## src/rtl/cu_pkg.sv

```systemverilog
// Shared types and constants for the control unit.
// CU_LOAD_WAIT_EN adds the S_LOAD_B state for synchronous-read memory.
package cu_pkg;

  typedef enum logic [3:0] {
    S_INIT   = 4'd0,
    S_FETCH  = 4'd1,
    S_DECODE = 4'd2,
    S_NOOP   = 4'd3,
    S_LOAD   = 4'd4,
    S_STORE  = 4'd5,
    S_ADD    = 4'd6,
    S_SUB    = 4'd7,
    S_HALT   = 4'd8,
    S_LOAD_B = 4'd9
  } state_t;

  localparam logic [3:0] NOOP  = 4'h0;
  localparam logic [3:0] STORE = 4'h1;
  localparam logic [3:0] LOAD  = 4'h2;
  localparam logic [3:0] ADD   = 4'h3;
  localparam logic [3:0] SUB   = 4'h4;
  localparam logic [3:0] HALT  = 4'h5;

  localparam logic [2:0] ALU_PASS = 3'd0;
  localparam logic [2:0] ALU_ADD  = 3'd1;
  localparam logic [2:0] ALU_SUB  = 3'd2;

endpackage

```

## src/rtl/control_unit.sv

```systemverilog
// Moore FSM sequencing fetch/decode/execute for the datapath.
// Define CU_LOAD_WAIT_EN to split Load into S_LOAD (addr) and S_LOAD_B.
module control_unit
  import cu_pkg::*;
#(
  parameter int IR_WIDTH      = 16,
  parameter int RF_ADDR_WIDTH = 4,
  parameter int D_ADDR_WIDTH  = 8
) (
  input  logic                     Clk,
  input  logic                     Reset,
  input  logic [IR_WIDTH-1:0]      IR,
  output logic                     PC_Clr,
  output logic                     PC_Up,
  output logic                     IR_Ld,
  output logic [D_ADDR_WIDTH-1:0]  D_Addr,
  output logic                     D_Wr,
  output logic                     RF_s,
  output logic [2:0]               ALU_s0,
  output logic [RF_ADDR_WIDTH-1:0] RF_W_Addr,
  output logic [RF_ADDR_WIDTH-1:0] RF_Ra_Addr,
  output logic [RF_ADDR_WIDTH-1:0] RF_Rb_Addr,
  output logic                     RF_W_En,
  output logic [3:0]               State
);

  state_t     state;
  state_t     state_nxt;
  logic [3:0] op;

  assign op    = IR[15:12];
  assign State = state;

  always_ff @(posedge Clk) begin
    if (Reset)
      state <= S_INIT;
    else
      state <= state_nxt;
  end

  always_comb begin
    state_nxt  = state;
    PC_Clr     = 1'b0;
    PC_Up      = 1'b0;
    IR_Ld      = 1'b0;
    D_Addr     = '0;
    D_Wr       = 1'b0;
    RF_s       = 1'b0;
    ALU_s0     = ALU_PASS;
    RF_W_Addr  = '0;
    RF_Ra_Addr = '0;
    RF_Rb_Addr = '0;
    RF_W_En    = 1'b0;
    unique case (state)
      S_INIT: begin
        PC_Clr    = 1'b1;
        state_nxt = S_FETCH;
      end
      S_FETCH: begin
        PC_Up     = 1'b1;
        IR_Ld     = 1'b1;
        state_nxt = S_DECODE;
      end
      S_DECODE: begin
        unique case (1'b1)
          (op == STORE): state_nxt = S_STORE;
          (op == LOAD):  state_nxt = S_LOAD;
          (op == ADD):   state_nxt = S_ADD;
          (op == SUB):   state_nxt = S_SUB;
          (op == HALT):  state_nxt = S_HALT;
          default:       state_nxt = S_NOOP;
        endcase
      end
      S_STORE: begin
        RF_Ra_Addr = RF_ADDR_WIDTH'(IR[11:8]);
        D_Addr     = D_ADDR_WIDTH'(IR[7:0]);
        D_Wr       = 1'b1;
        state_nxt  = S_FETCH;
      end
`ifdef CU_LOAD_WAIT_EN
      S_LOAD: begin
        D_Addr    = D_ADDR_WIDTH'(IR[11:4]);
        state_nxt = S_LOAD_B;
      end
      S_LOAD_B: begin
        D_Addr    = D_ADDR_WIDTH'(IR[11:4]);
        RF_W_Addr = RF_ADDR_WIDTH'(IR[3:0]);
        RF_s      = 1'b1;
        RF_W_En   = 1'b1;
        state_nxt = S_FETCH;
      end
`else
      S_LOAD: begin
        D_Addr    = D_ADDR_WIDTH'(IR[11:4]);
        RF_W_Addr = RF_ADDR_WIDTH'(IR[3:0]);
        RF_s      = 1'b1;
        RF_W_En   = 1'b1;
        state_nxt = S_FETCH;
      end
`endif
      S_ADD, S_SUB: begin
        RF_Ra_Addr = RF_ADDR_WIDTH'(IR[11:8]);
        RF_Rb_Addr = RF_ADDR_WIDTH'(IR[7:4]);
        RF_W_Addr  = RF_ADDR_WIDTH'(IR[3:0]);
        ALU_s0     = (state == S_ADD) ? ALU_ADD : ALU_SUB;
        RF_W_En    = 1'b1;
        state_nxt  = S_FETCH;
      end
      S_NOOP:  state_nxt = S_FETCH;
      S_HALT:  state_nxt = S_HALT;
      default: state_nxt = S_INIT;
    endcase
  end

endmodule

```

## config.mk

```make
export PLATFORM = asap7
export DESIGN_NAME = control_unit
export DESIGN_NICKNAME = d
export VERILOG_FILES = /design/src/rtl/cu_pkg.sv /design/src/rtl/control_unit.sv
export SDC_FILE = /design/constraint.sdc
export NUM_CORES = 1
export LEC_CHECK = 0
export BUFFER_PORTS_ARGS = -buffer_cell BUFx4_ASAP7_75t_R
export CORE_MARGIN = 2
export CORE_UTILIZATION = 39
export CORNER = TC
export CTS_CLUSTER_SIZE = 14
export DETAILED_ROUTE_END_ITERATION = 7
export PLACE_DENSITY = 0.76
export RECOVER_POWER = 100
export SYNTH_ARGS = -nofsm -noshare
export SYNTH_HDL_FRONTEND = slang
export SYNTH_SLANG_ARGS = --single-unit
```

## constraint.sdc

```tcl
# times in ps, capacitances in fF
create_clock -name Clk -period 240 [get_ports Clk]
set_input_delay 36 -clock Clk [delete_from_list [all_inputs] [get_ports Clk]]
set_output_delay 36 -clock Clk [all_outputs]
set_load 2 [all_outputs]
```

* After elaboration in Yosys (flattened, before gate mapping) *
Index checks and enable logic that the tools add are counted.

word-level totals
  bits in registers = 4
  bits of input ports = 18
  output and inout bits = 33
  logic and storage cells = 32

cells by class
  multiplexer cells = 13
  equality and inequality tests = 13
  reduce and logical (&&, ||, !) cells = 5

operator list
  cell                                                              number
  4-bit by 3-bit == test with 1-bit output (second input constant)  6
  4-bit one-hot mux with 5 select lines                             1
  4-bit by 2-bit == test with 1-bit output (second input constant)  4
  4-bit one-hot mux with 4 select lines                             1
  8-bit one-hot mux with 2 select lines                             1
  4-bit two-way mux                                                 3
  4-bit by 1-bit == test with 1-bit output (second input constant)  2
  3-bit OR reduction                                                2
  6-bit OR reduction                                                1
  1-bit two-way mux                                                 5
  4-bit == test (second input constant)                             1
  4-bit zero test                                                   1
  2-bit two-way mux                                                 2
  2-bit OR reduction                                                1

* Longest topological paths before layout *
Gate-level depths: netlist of the first run.

  word-level depth = 3
  depth in mapped cells = 5
  mapped depth without buffers = 4

* Least setup slack after synthesis of the first run *
No wires, ideal clock.

  kind = flip-flop to output port
  start point = register state[2], in the netlist State[2]
  end point = output D_Addr[0]
  arrival = 184.1 ps
  slack = 19.9 ps
  required time = 204.0 ps
  cell stages (with the launch flop) = 6
  buffers on the path = 1
  path through = DFFHQNx1 > INVx4 > AND2x4 > AND3x1 > BUFx6f > AO22x2

on the way
  longest elaborated chain between the ends = 2
  elaborated cells between the ends (all ways) = 3
  those cells by class = eq/ne (2); mux (1)

RTL lines
  what                                      line                source
  start: declaration                        control_unit.sv:27  state_t state;
  start signal: assignment                  control_unit.sv:38  state <= state_nxt;
  4-bit by 3-bit == test with 1-bit output  control_unit.sv:54  unique case (state)
  8-bit one-hot mux with 2 select lines *   control_unit.sv:54
  end: declaration                          control_unit.sv:16  output logic [D_ADDR_WIDTH-1:0] D_Addr,

Every way passes the cells marked *; elsewhere a longest branch is shown, timed or not.

* Final worst setup path of the first run *
  start point = register state[2], in the netlist State[2]
  end point = output RF_Ra_Addr[3]

on the way
  longest elaborated chain between the ends = 3
  elaborated cells between the ends (all ways) = 5
  those cells by class = eq/ne (3); mux (1); reduce/logical (1)

RTL lines
  what                                      line                source
  4-bit by 3-bit == test with 1-bit output  control_unit.sv:54
  3-bit OR reduction (no source line) *     n/a
  4-bit two-way mux *                       control_unit.sv:54
  end: declaration                          control_unit.sv:21  output logic [RF_ADDR_WIDTH-1:0] RF_Ra_Addr,

Marks and branches as above.

==> flow_summary.ini, run 1 <==
[run_status]
outcome = finished, violations left
violations = setup timing

[clock_network]
tritoncts = done
cts.sinks = 4
root_buffer = BUFx2
clk_pin_slew_worst_paths_ps = 10
numCtsBuffers = 3
cts.path.max_buffers = 2
clk_latency_ps = 35
htree_levels = 1

[setup_path]
critPathKind = reg2out
crit_fanout = 5
crit_arrival_ps = 222
r2r_start = State[1]$_SDFF_PP0_
critPathLaunchType = flop
reg2regPathDepth = 5
required_ps = 204
r2r_end = State[3]$_SDFF_PP0_
cp-end-kind = output port
regToRegSetupSlack_ps = 31

[yosys]
netlist_area_sq_um = 7.654
ys_types = 26
syn-instance-count = 68
ys_warn_count = 1
avgSynthCellArea_sq_um = 0.1126
synth_adder_area_share_pct = 0
synth_comb_area_leader = simple AND/OR/NAND/NOR gates
synth-xor-area-share_pct = 2.095
synthSimpleGateAreaFrac_pct = 35.81
synth_nets = 86
synth_seq_area_share_pct = 15.24
synth_compound_area_share_pct = 27.24
synth-seq-cells = 4

[detailed_routing]
vias_per_cell = 6.128
wl_per_cell_um = 2.128
m3_length_um = 169
m4_length_um = 37
dr.first_iter.drc_count = 3
wl_m2_um = 84
drt_wl_total_um = 332
antenna_left = 0
drc = 0
first_pass_iters = 2
via_count = 956

[die]
dieArea_sq_um = 71.06
start_util_pct = 43.21
pin_count = 51
die_x_um = 8.430
fp.dieH_um = 8.430
core_area_sq_um = 17.71
rows = 15

[grt]
grt.overflow.total = 0
grt_pass1_wl_um = 493
grt.total_usage_pct = 5.622
grt_max_degree = 11
grt_pass1_vias = 900

[finish]
seq_area_sq_um = 1.166
final_area_sq_um = 15.43
final_nets = 146
largest_reg_flops = 4
insertedDiodeCount = 0
area_delta_synth_final_pct = 101.5
num-fill-cells = 72
final_cell_mix = 27 x BUFx4, 19 x BUFx6f, 9 x BUFx3
fin_util_pct = 87.08
multi_input_area_sq_um = 5.555
final_common_cell = BUFx4
drive_gt1_share_pct = 78.57

[power_and_ir_drop]
peakVddDrop_mv = 3.818
power.leakage_nw = 22.84
powerDensity_nw_per_um2 = 10370

[sta]
skew_ps = 1.832
rsz0062_at_grt = true
fmax_ghz = 3.881
finalHoldViolations = 0
slew_violations = 0
worst_slack_ps = -17.65
period_needed_ps = 257.7
maxSlewHeadroom_pct = 87.34
setup_tns_ps = -213.2
worstMarginPinSlew_ps = 40.51
min_period_over_period_pct = 107.4
setup_violations = 17
holdWs_ps = 37.14

[place]
place_hpwl_um = 257.5
place.gp.congestion = 0.5484
placed_area_sq_um = 13.33
dp_worst_setup_slack_ps = 3.491
numPortBuffers = 49

[min_path]
min-delay-start = IR[15]
hp-class = in2reg
min_path_cells = 3
hold_path_end = State[2]$_SDFF_PP0_

[job]
drv_cap = 0
[cell families after synthesis]
kind of cell	count (synthesis)
compound gates	17
xor+xnor	1
buf+inv	16
flops	4
other cells	1
simple gates	29
[per-stage QoR]
stage / std cells / total power [mW]
3_3_place_gp: 148 / 0.1256
5_1_grt: 156 / 0.1654
4_1_cts: 153 / 0.1528
3_5_place_dp: 148 / 0.1259
6_report: 156 / 0.1600
2_1_floorplan: 68 / 0.09551
[worst max-delay path, stage by stage, from the launching register on]
cell and delay, ps:
DFFHQNx1 62, INVx4 13, AND2x4 25, BUFx6f 18, OA21x2 30, AND2x4 23
BUFx6f 15
[where the power goes]
group          switching (mW)  internal (mW)
Clock                 0.00850         0.0126
Combinational          0.0459         0.0622
Sequential            0.00415         0.0266
[per-layer routing]
metal  up-vias  track usage (%)  share of wire, %
M5           0            2.990                12
M1         355                -                 -
M2         462            9.375                25
M7           -                0                 0
M6           0                0                 0
M4          39            2.067                11
M3         100            12.74                51
[cell usage after synthesis]
cell	number	area, sq um
XNOR2x2	1	0.1604
INVx4	1	0.08748
BUFx4f	1	0.1166
BUFx12f	1	0.2624
BUFx6f	2	0.2916
OA211x2	1	0.1166
AO22x2	8	1.166
OA21x2	7	0.7144
NOR2x1	1	0.08748
AND5x1	1	0.1166
AND3x1	10	0.8748
BUFx3	1	0.08748
OR4x1	1	0.1021
INVx8	1	0.1458
INVx2	1	0.05832
AND2x4	1	0.1458
INVx1	6	0.2624
AND4x2	3	0.3499
OR3x1	2	0.1750
DFFHQNx1	4	1.166
NAND2x1	1	0.08748
TIELOx1	1	0.04374
BUFx2	2	0.1458
AND2x2	8	0.6998
AND4x1	1	0.1021
AO21x1	1	0.08748
[final cells by class]
type                            count  share of cell area (%)
Clock buffer                        3                   1.418
Sequential cell                     4                   7.561
Tap cell                           30                   5.671
Multi-Input combinational cell     48                   36.01
Inverter                            9                   3.592
Timing Repair Buffer               61                   45.46
Tie cell                            1                  0.2836
[worst max path at each step]
stage	start	cells after the start	endpoint	slack [ps]
floorplan	State[2]$_SDFF_PP0_	5	D_Addr[0]	20
global placement	State[2]$_SDFF_PP0_	5	D_Addr[6]	7
detailed placement	State[2]$_SDFF_PP0_	5	D_Addr[5]	3
CTS	State[2]$_SDFF_PP0_	6	RF_W_Addr[3]	-16
global route	State[2]$_SDFF_PP0_	6	RF_W_Addr[0]	-22
finish	State[2]$_SDFF_PP0_	6	RF_Ra_Addr[3]	-18
[repair_timing]
action / 4_1_cts / 5_1_grt
resized for setup: 40 / 10
gates cloned: 1 / 0
endpoints found under the setup margin: 19 / 25
hold buffers: 0 / 0
setup buffers: 1 / 3
pin swaps: 10 / 2
No activity file was read; power rests on OpenSTA's default activity.
==> run 2, diff against run 1 <==
--- a/config.mk
+++ b/config.mk
@@ -6,13 +6,14 @@
 export NUM_CORES = 1
 export LEC_CHECK = 0
 export BUFFER_PORTS_ARGS = -buffer_cell BUFx4_ASAP7_75t_R
-export CORE_MARGIN = 2
-export CORE_UTILIZATION = 39
+export CORE_MARGIN = 1.5
+export CORE_UTILIZATION = 42
 export CORNER = TC
 export CTS_CLUSTER_SIZE = 14
 export DETAILED_ROUTE_END_ITERATION = 7
-export PLACE_DENSITY = 0.76
+export PLACE_DENSITY = 0.81
 export RECOVER_POWER = 100
+export SKIP_LAST_GASP = 1
 export SYNTH_ARGS = -nofsm -noshare
 export SYNTH_HDL_FRONTEND = slang
 export SYNTH_SLANG_ARGS = --single-unit
==> constraint.sdc (replaced) <==
# times in ps, capacitances in fF
create_clock -name Clk -period 315 [get_ports Clk]
set_input_delay 47.25 -clock Clk [delete_from_list [all_inputs] [get_ports Clk]]
set_output_delay 47.25 -clock Clk [all_outputs]
set_load 2 [all_outputs]
==> run 2 against run 1 <==
  * Worst hold slack better by 11 ps
  * Wire length down 24%
  * Clock skew down 0.66 ps
  * Cell count down 7.1%
  * Count of clock-buffer cells in the layout unchanged
  * Clock power down 25%
  * The run now ends clean
  * Flip-flop and latch count unchanged
  * Critical endpoint is now D_Addr[1]
  * Worst setup slack better by 31 ps
  * Sequential power down 27%
  * Largest cell class unchanged
  * Die area down 26%
  * Critical path depth down 1
==> flow_summary.ini, run 2 (synthesis gave the netlist of run 1 again) <==
[finish]
area_delta_synth_final_pct = 68.39
final_nets = 135
largest_reg_flops = 4
num-fill-cells = 101
drive_gt1_share_pct = 73.04
final_area_sq_um = 12.89
final_cell_mix = 49 x BUFx4, 10 x AND3x1, 8 x INVx1, 8 x AO22x2, 8 x AND2x2
final_common_cell = BUFx4
final_cell_count_no_fill = 145
insertedDiodeCount = 0

[place]
dp_cells = 142
place_hpwl_um = 225.5
placed_area_sq_um = 12.80
numPortBuffers = 49
place.gp.congestion = 0.5056

[setup_path]
path_delay_family = simple AND/OR/NAND/NOR gates
slowest_stage = DFFHQNx1
crit_arrival_ps = 254
cp_num_buf_inv = 2
critPathLaunchType = flop
cp-end-kind = output port
critPathKind = reg2out
crit_chain = INVx4 -> AND2x4 -> AND3x1 -> AO22x2 -> BUFx4
required_ps = 268
crit_fanout = 10
max_stage_delay_ps = 69

[die]
dieArea_sq_um = 52.84
rows = 15
die_x_um = 7.269
start_util_pct = 44.87
pin_count = 51
core_area_sq_um = 17.06
fp.dieH_um = 7.269

[clock_network]
htree_levels = 1
cts_resized = 0
cts_hold_buf = 0
clk_pin_slew_worst_paths_ps = 9
root_buffer = BUFx2
clk_latency_ps = 35
cts.sinks = 4
cts_setup_buffers = 0
cts.path.max_buffers = 2
numCtsBuffers = 3
tritoncts = done

[sta]
period_needed_ps = 301.4
finalHoldViolations = 0
min_period_over_period_pct = 95.68
worstMarginPinSlew_ps = 63.92
skew_ps = 1.171
rsz0062_at_grt = false
setup_violations = 0
maxSlewHeadroom_pct = 80.02
fmax_ghz = 3.318
setup_tns_ps = 0
slew_violations = 0

[grt]
grt_pass1_vias = 778
grt_max_degree = 11
grt_pass1_wl_um = 377
grt.overflow.total = 0
grt.total_usage_pct = 5.915

[detailed_routing]
first_pass_iters = 2
via_count = 811
dr.first_iter.drc_count = 32
drc = 0
vias_per_cell = 5.593
wl_per_cell_um = 1.731
antenna_left = 0
drt_wl_total_um = 251

[job]
drv_cap = 0

[power_and_ir_drop]
powerDensity_nw_per_um2 = 8094
peakVddDrop_mv = 3.161
p_total_uw = 104.3
power.leakage_nw = 16.29

[run_status]
outcome = complete, no violations

[min_path]
hp-class = in2reg
## run 2: changes by cell type in the layout (fill, tap and decap cells not counted), sizes merged
cell | before | now
BUF | 64 | 54
AND3 | 11 | 10
## run 2: worst paths after layout
| check | start | cells after the start | slack, ps | to |
|---|---|---|---|---|
| setup reg to reg | State[1]$_SDFF_PP0_ | 5 | 77 | State[3]$_SDFF_PP0_ |
| hold / removal | IR[15] | 3 | 48 | State[2]$_SDFF_PP0_ |
| setup / recovery | State[2]$_SDFF_PP0_ | 5 | 14 | D_Addr[1] |
| hold reg to reg | State[3]$_SDFF_PP0_ | 2 | 96 | State[3]$_SDFF_PP0_ |
## run 2: layout make-up
cell class	instances	area [sq um]	area share [%]
Tap cell	30	0.8748	6.787
Clock buffer	3	0.2187	1.697
Multi-Input combinational cell	47	4.986	38.69
Inverter	9	0.4374	3.394
Timing Repair Buffer	51	5.161	40.05
Tie cell	1	0.04374	0.3394
Sequential cell	4	1.166	9.050
## run 2: power breakdown
| part | switching, mW | internal [mW] |
|---|---|---|
| clock | 0.00624 | 0.00956 |
| combinational | 0.0283 | 0.0379 |
| sequential | 0.00208 | 0.0203 |
## run 2: layer usage
layer / global-route usage [%] / routed length, um / share of wire [%]
M2: 9.730 / 74 / 29
M3: 12.09 / 114 / 45
M4: 3.650 / 28 / 11
M5: 3.630 / 33 / 13
M6: 0 / 0 / 0
M7: 0 / 0 / 0
## run 2: worst register-to-register path, stage by stage, from the launching register on
cell and delay [ps]:
DFFHQNx1 56, BUFx2 31, INVx1 35, AND4x2 50, AND4x1 32, OA21x2 21
## run 2: stage by stage
| stage | setup WS (ps) | util, % | hold WS [ps] |
|---|---|---|---|
| floorplan | 83.64 | - | 58.07 |
| global placement | 54.25 | 75.04 | 85.08 |
| CTS | 14.35 | 76.32 | 47.59 |
| global route | 4.381 | 75.56 | 47.69 |
| detailed placement | 52.63 | 75.04 | 85.26 |
| finish | 13.61 | 75.56 | 47.70 |
==> run 3, diff against run 2 <==
--- a/config.mk
+++ b/config.mk
@@ -6,9 +6,9 @@
 export NUM_CORES = 1
 export LEC_CHECK = 0
 export BUFFER_PORTS_ARGS = -buffer_cell BUFx4_ASAP7_75t_R
-export CORE_MARGIN = 1.5
 export CORE_UTILIZATION = 42
 export CORNER = TC
+export CTS_BUF_LIST = BUFx4_ASAP7_75t_R BUFx8_ASAP7_75t_R BUFx16f_ASAP7_75t_R
 export CTS_CLUSTER_SIZE = 14
 export DETAILED_ROUTE_END_ITERATION = 7
 export PLACE_DENSITY = 0.81
==> run 3 against run 2 <==
  * Die area fell by 26%
  * Wire length fell by 4.8%
  * Non-clock buffer count rose by 2
  * Core utilization rose by 1.5 points
  * Critical path type unchanged
  * Critical endpoint is now D_Addr[4]
  * Largest cell class unchanged
==> flow_summary.ini, run 3 (synthesis gave the netlist of run 1 again) <==
[sta]
maxSlewHeadroom_pct = 80.03
slew_violations = 0
min_period_over_period_pct = 97.62
fmax_ghz = 3.252
setup_violations = 0
worstMarginPinSlew_ps = 63.91
skew_ps = 0.7489
finalHoldViolations = 0
period_needed_ps = 307.5

[detailed_routing]
wl_per_cell_um = 1.626
drt_wl_total_um = 239
via_count = 842
drc = 0
antenna_left = 0
first_pass_iters = 2
dr.first_iter.drc_count = 3
vias_per_cell = 5.728

[die]
start_util_pct = 44.87
fp.dieH_um = 6.269
core_area_sq_um = 17.06
rows = 15
dieArea_sq_um = 39.30
die_x_um = 6.269
pin_count = 51

[grt]
grt_pass1_wl_um = 350
grt.total_usage_pct = 7.675
grt.overflow.total = 0
grt_max_degree = 11
grt_pass1_vias = 797

[setup_path]
critPathKind = reg2out
required_ps = 268
cp-end-kind = output port
critPathLaunchType = flop
crit_fanout = 10
crit_arrival_ps = 260

[finish]
fin_util_pct = 77.09
final_nets = 137
largest_reg_flops = 4
num-fill-cells = 101
area_delta_synth_final_pct = 71.82
drive_gt1_share_pct = 73.50
insertedDiodeCount = 0
final_cell_count_no_fill = 147
final_common_cell = BUFx4
final_cell_mix = 52 x BUFx4, 10 x AND3x1, 8 x INVx1, 8 x AO22x2, 8 x AND2x2

[place]
place_hpwl_um = 203.6
dp_cells = 142
place.gp.congestion = 0.5043
numPortBuffers = 49

[job]
drv_cap = 0

[clock_network]
tritoncts = done
htree_levels = 1
cts_resized = 0
clk_latency_ps = 45
cts.path.max_buffers = 2
cts.sinks = 4
clk_pin_slew_worst_paths_ps = 11
numCtsBuffers = 3
root_buffer = BUFx4

[run_status]
outcome = complete, no violations

[min_path]
hp-class = in2reg

[power_and_ir_drop]
power.leakage_nw = 16.85
powerDensity_nw_per_um2 = 8591
peakVddDrop_mv = 3.160
run 3: final cells by class:
class                   count  area, sq um  share of cell area [%]
well taps                  30       0.8748                   6.652
clock buffers               3       0.3062                   2.328
flip-flops and latches      4        1.166                   8.869
inverters                   9       0.4374                   3.326
repair buffers             53        5.336                   40.58
multi-input cells          47        4.986                   37.92
tie cells                   1      0.04374                  0.3326
run 3: per-layer routing:
layer,GRT usage (%),up-vias,routed length (um)
M4,4.817,40,30
M6,0,0,0
M7,0,-,0
M5,3.995,0,28
M3,16.42,72,115
M2,12.37,395,64
M1,-,335,-
run 3: path summary, 6_finish.rpt:
path | from | to | slack [ps] | depth (start not counted)
setup / recovery | State[2]$_SDFF_PP0_ | D_Addr[4] | 7 | 5
hold / removal | IR[15] | State[2]$_SDFF_PP0_ | 38 | 3
setup reg to reg | State[1]$_SDFF_PP0_ | State[3]$_SDFF_PP0_ | 77 | 5
hold reg to reg | State[3]$_SDFF_PP0_ | State[3]$_SDFF_PP0_ | 95 | 2
run 3: timing repair:
| item | 4_1_cts | 5_1_grt |
|---|---|---|
| endpoints found under the setup margin | 0 | 8 |
| setup buffers | 0 | 2 |
| hold buffers | 0 | 0 |
run 3: per-stage QoR:
step	setup TNS [ps]	area (sq um)	worst slack [ps]	hold WS [ps]	power [mW]
2_1_floorplan	0	7.655	83.64	58.07	0.07277
3_3_place_gp	0	12.80	54.86	84.76	0.09235
3_5_place_dp	0	12.80	51.24	85.42	0.09224
4_1_cts	0	13.11	2.204	37.46	0.1162
5_1_grt	-1.319	13.15	-0.7846	38.16	0.1173
6_report	0	13.15	7.498	38.01	0.1130
run 3: critical path, cell delays in order (launching register included):
cell	delay, ps
DFFHQNx1	66
INVx4	14
AND2x4	26
AND3x1	48
AO22x2	35
BUFx4	25
run 3: where the power goes:
| group | internal (mW) | switching [mW] |
|---|---|---|
| logic | 0.0382 | 0.0286 |
| clock network | 0.0169 | 0.00695 |
| registers | 0.0202 | 0.00210 |
| total | 0.0753 | 0.0376 |
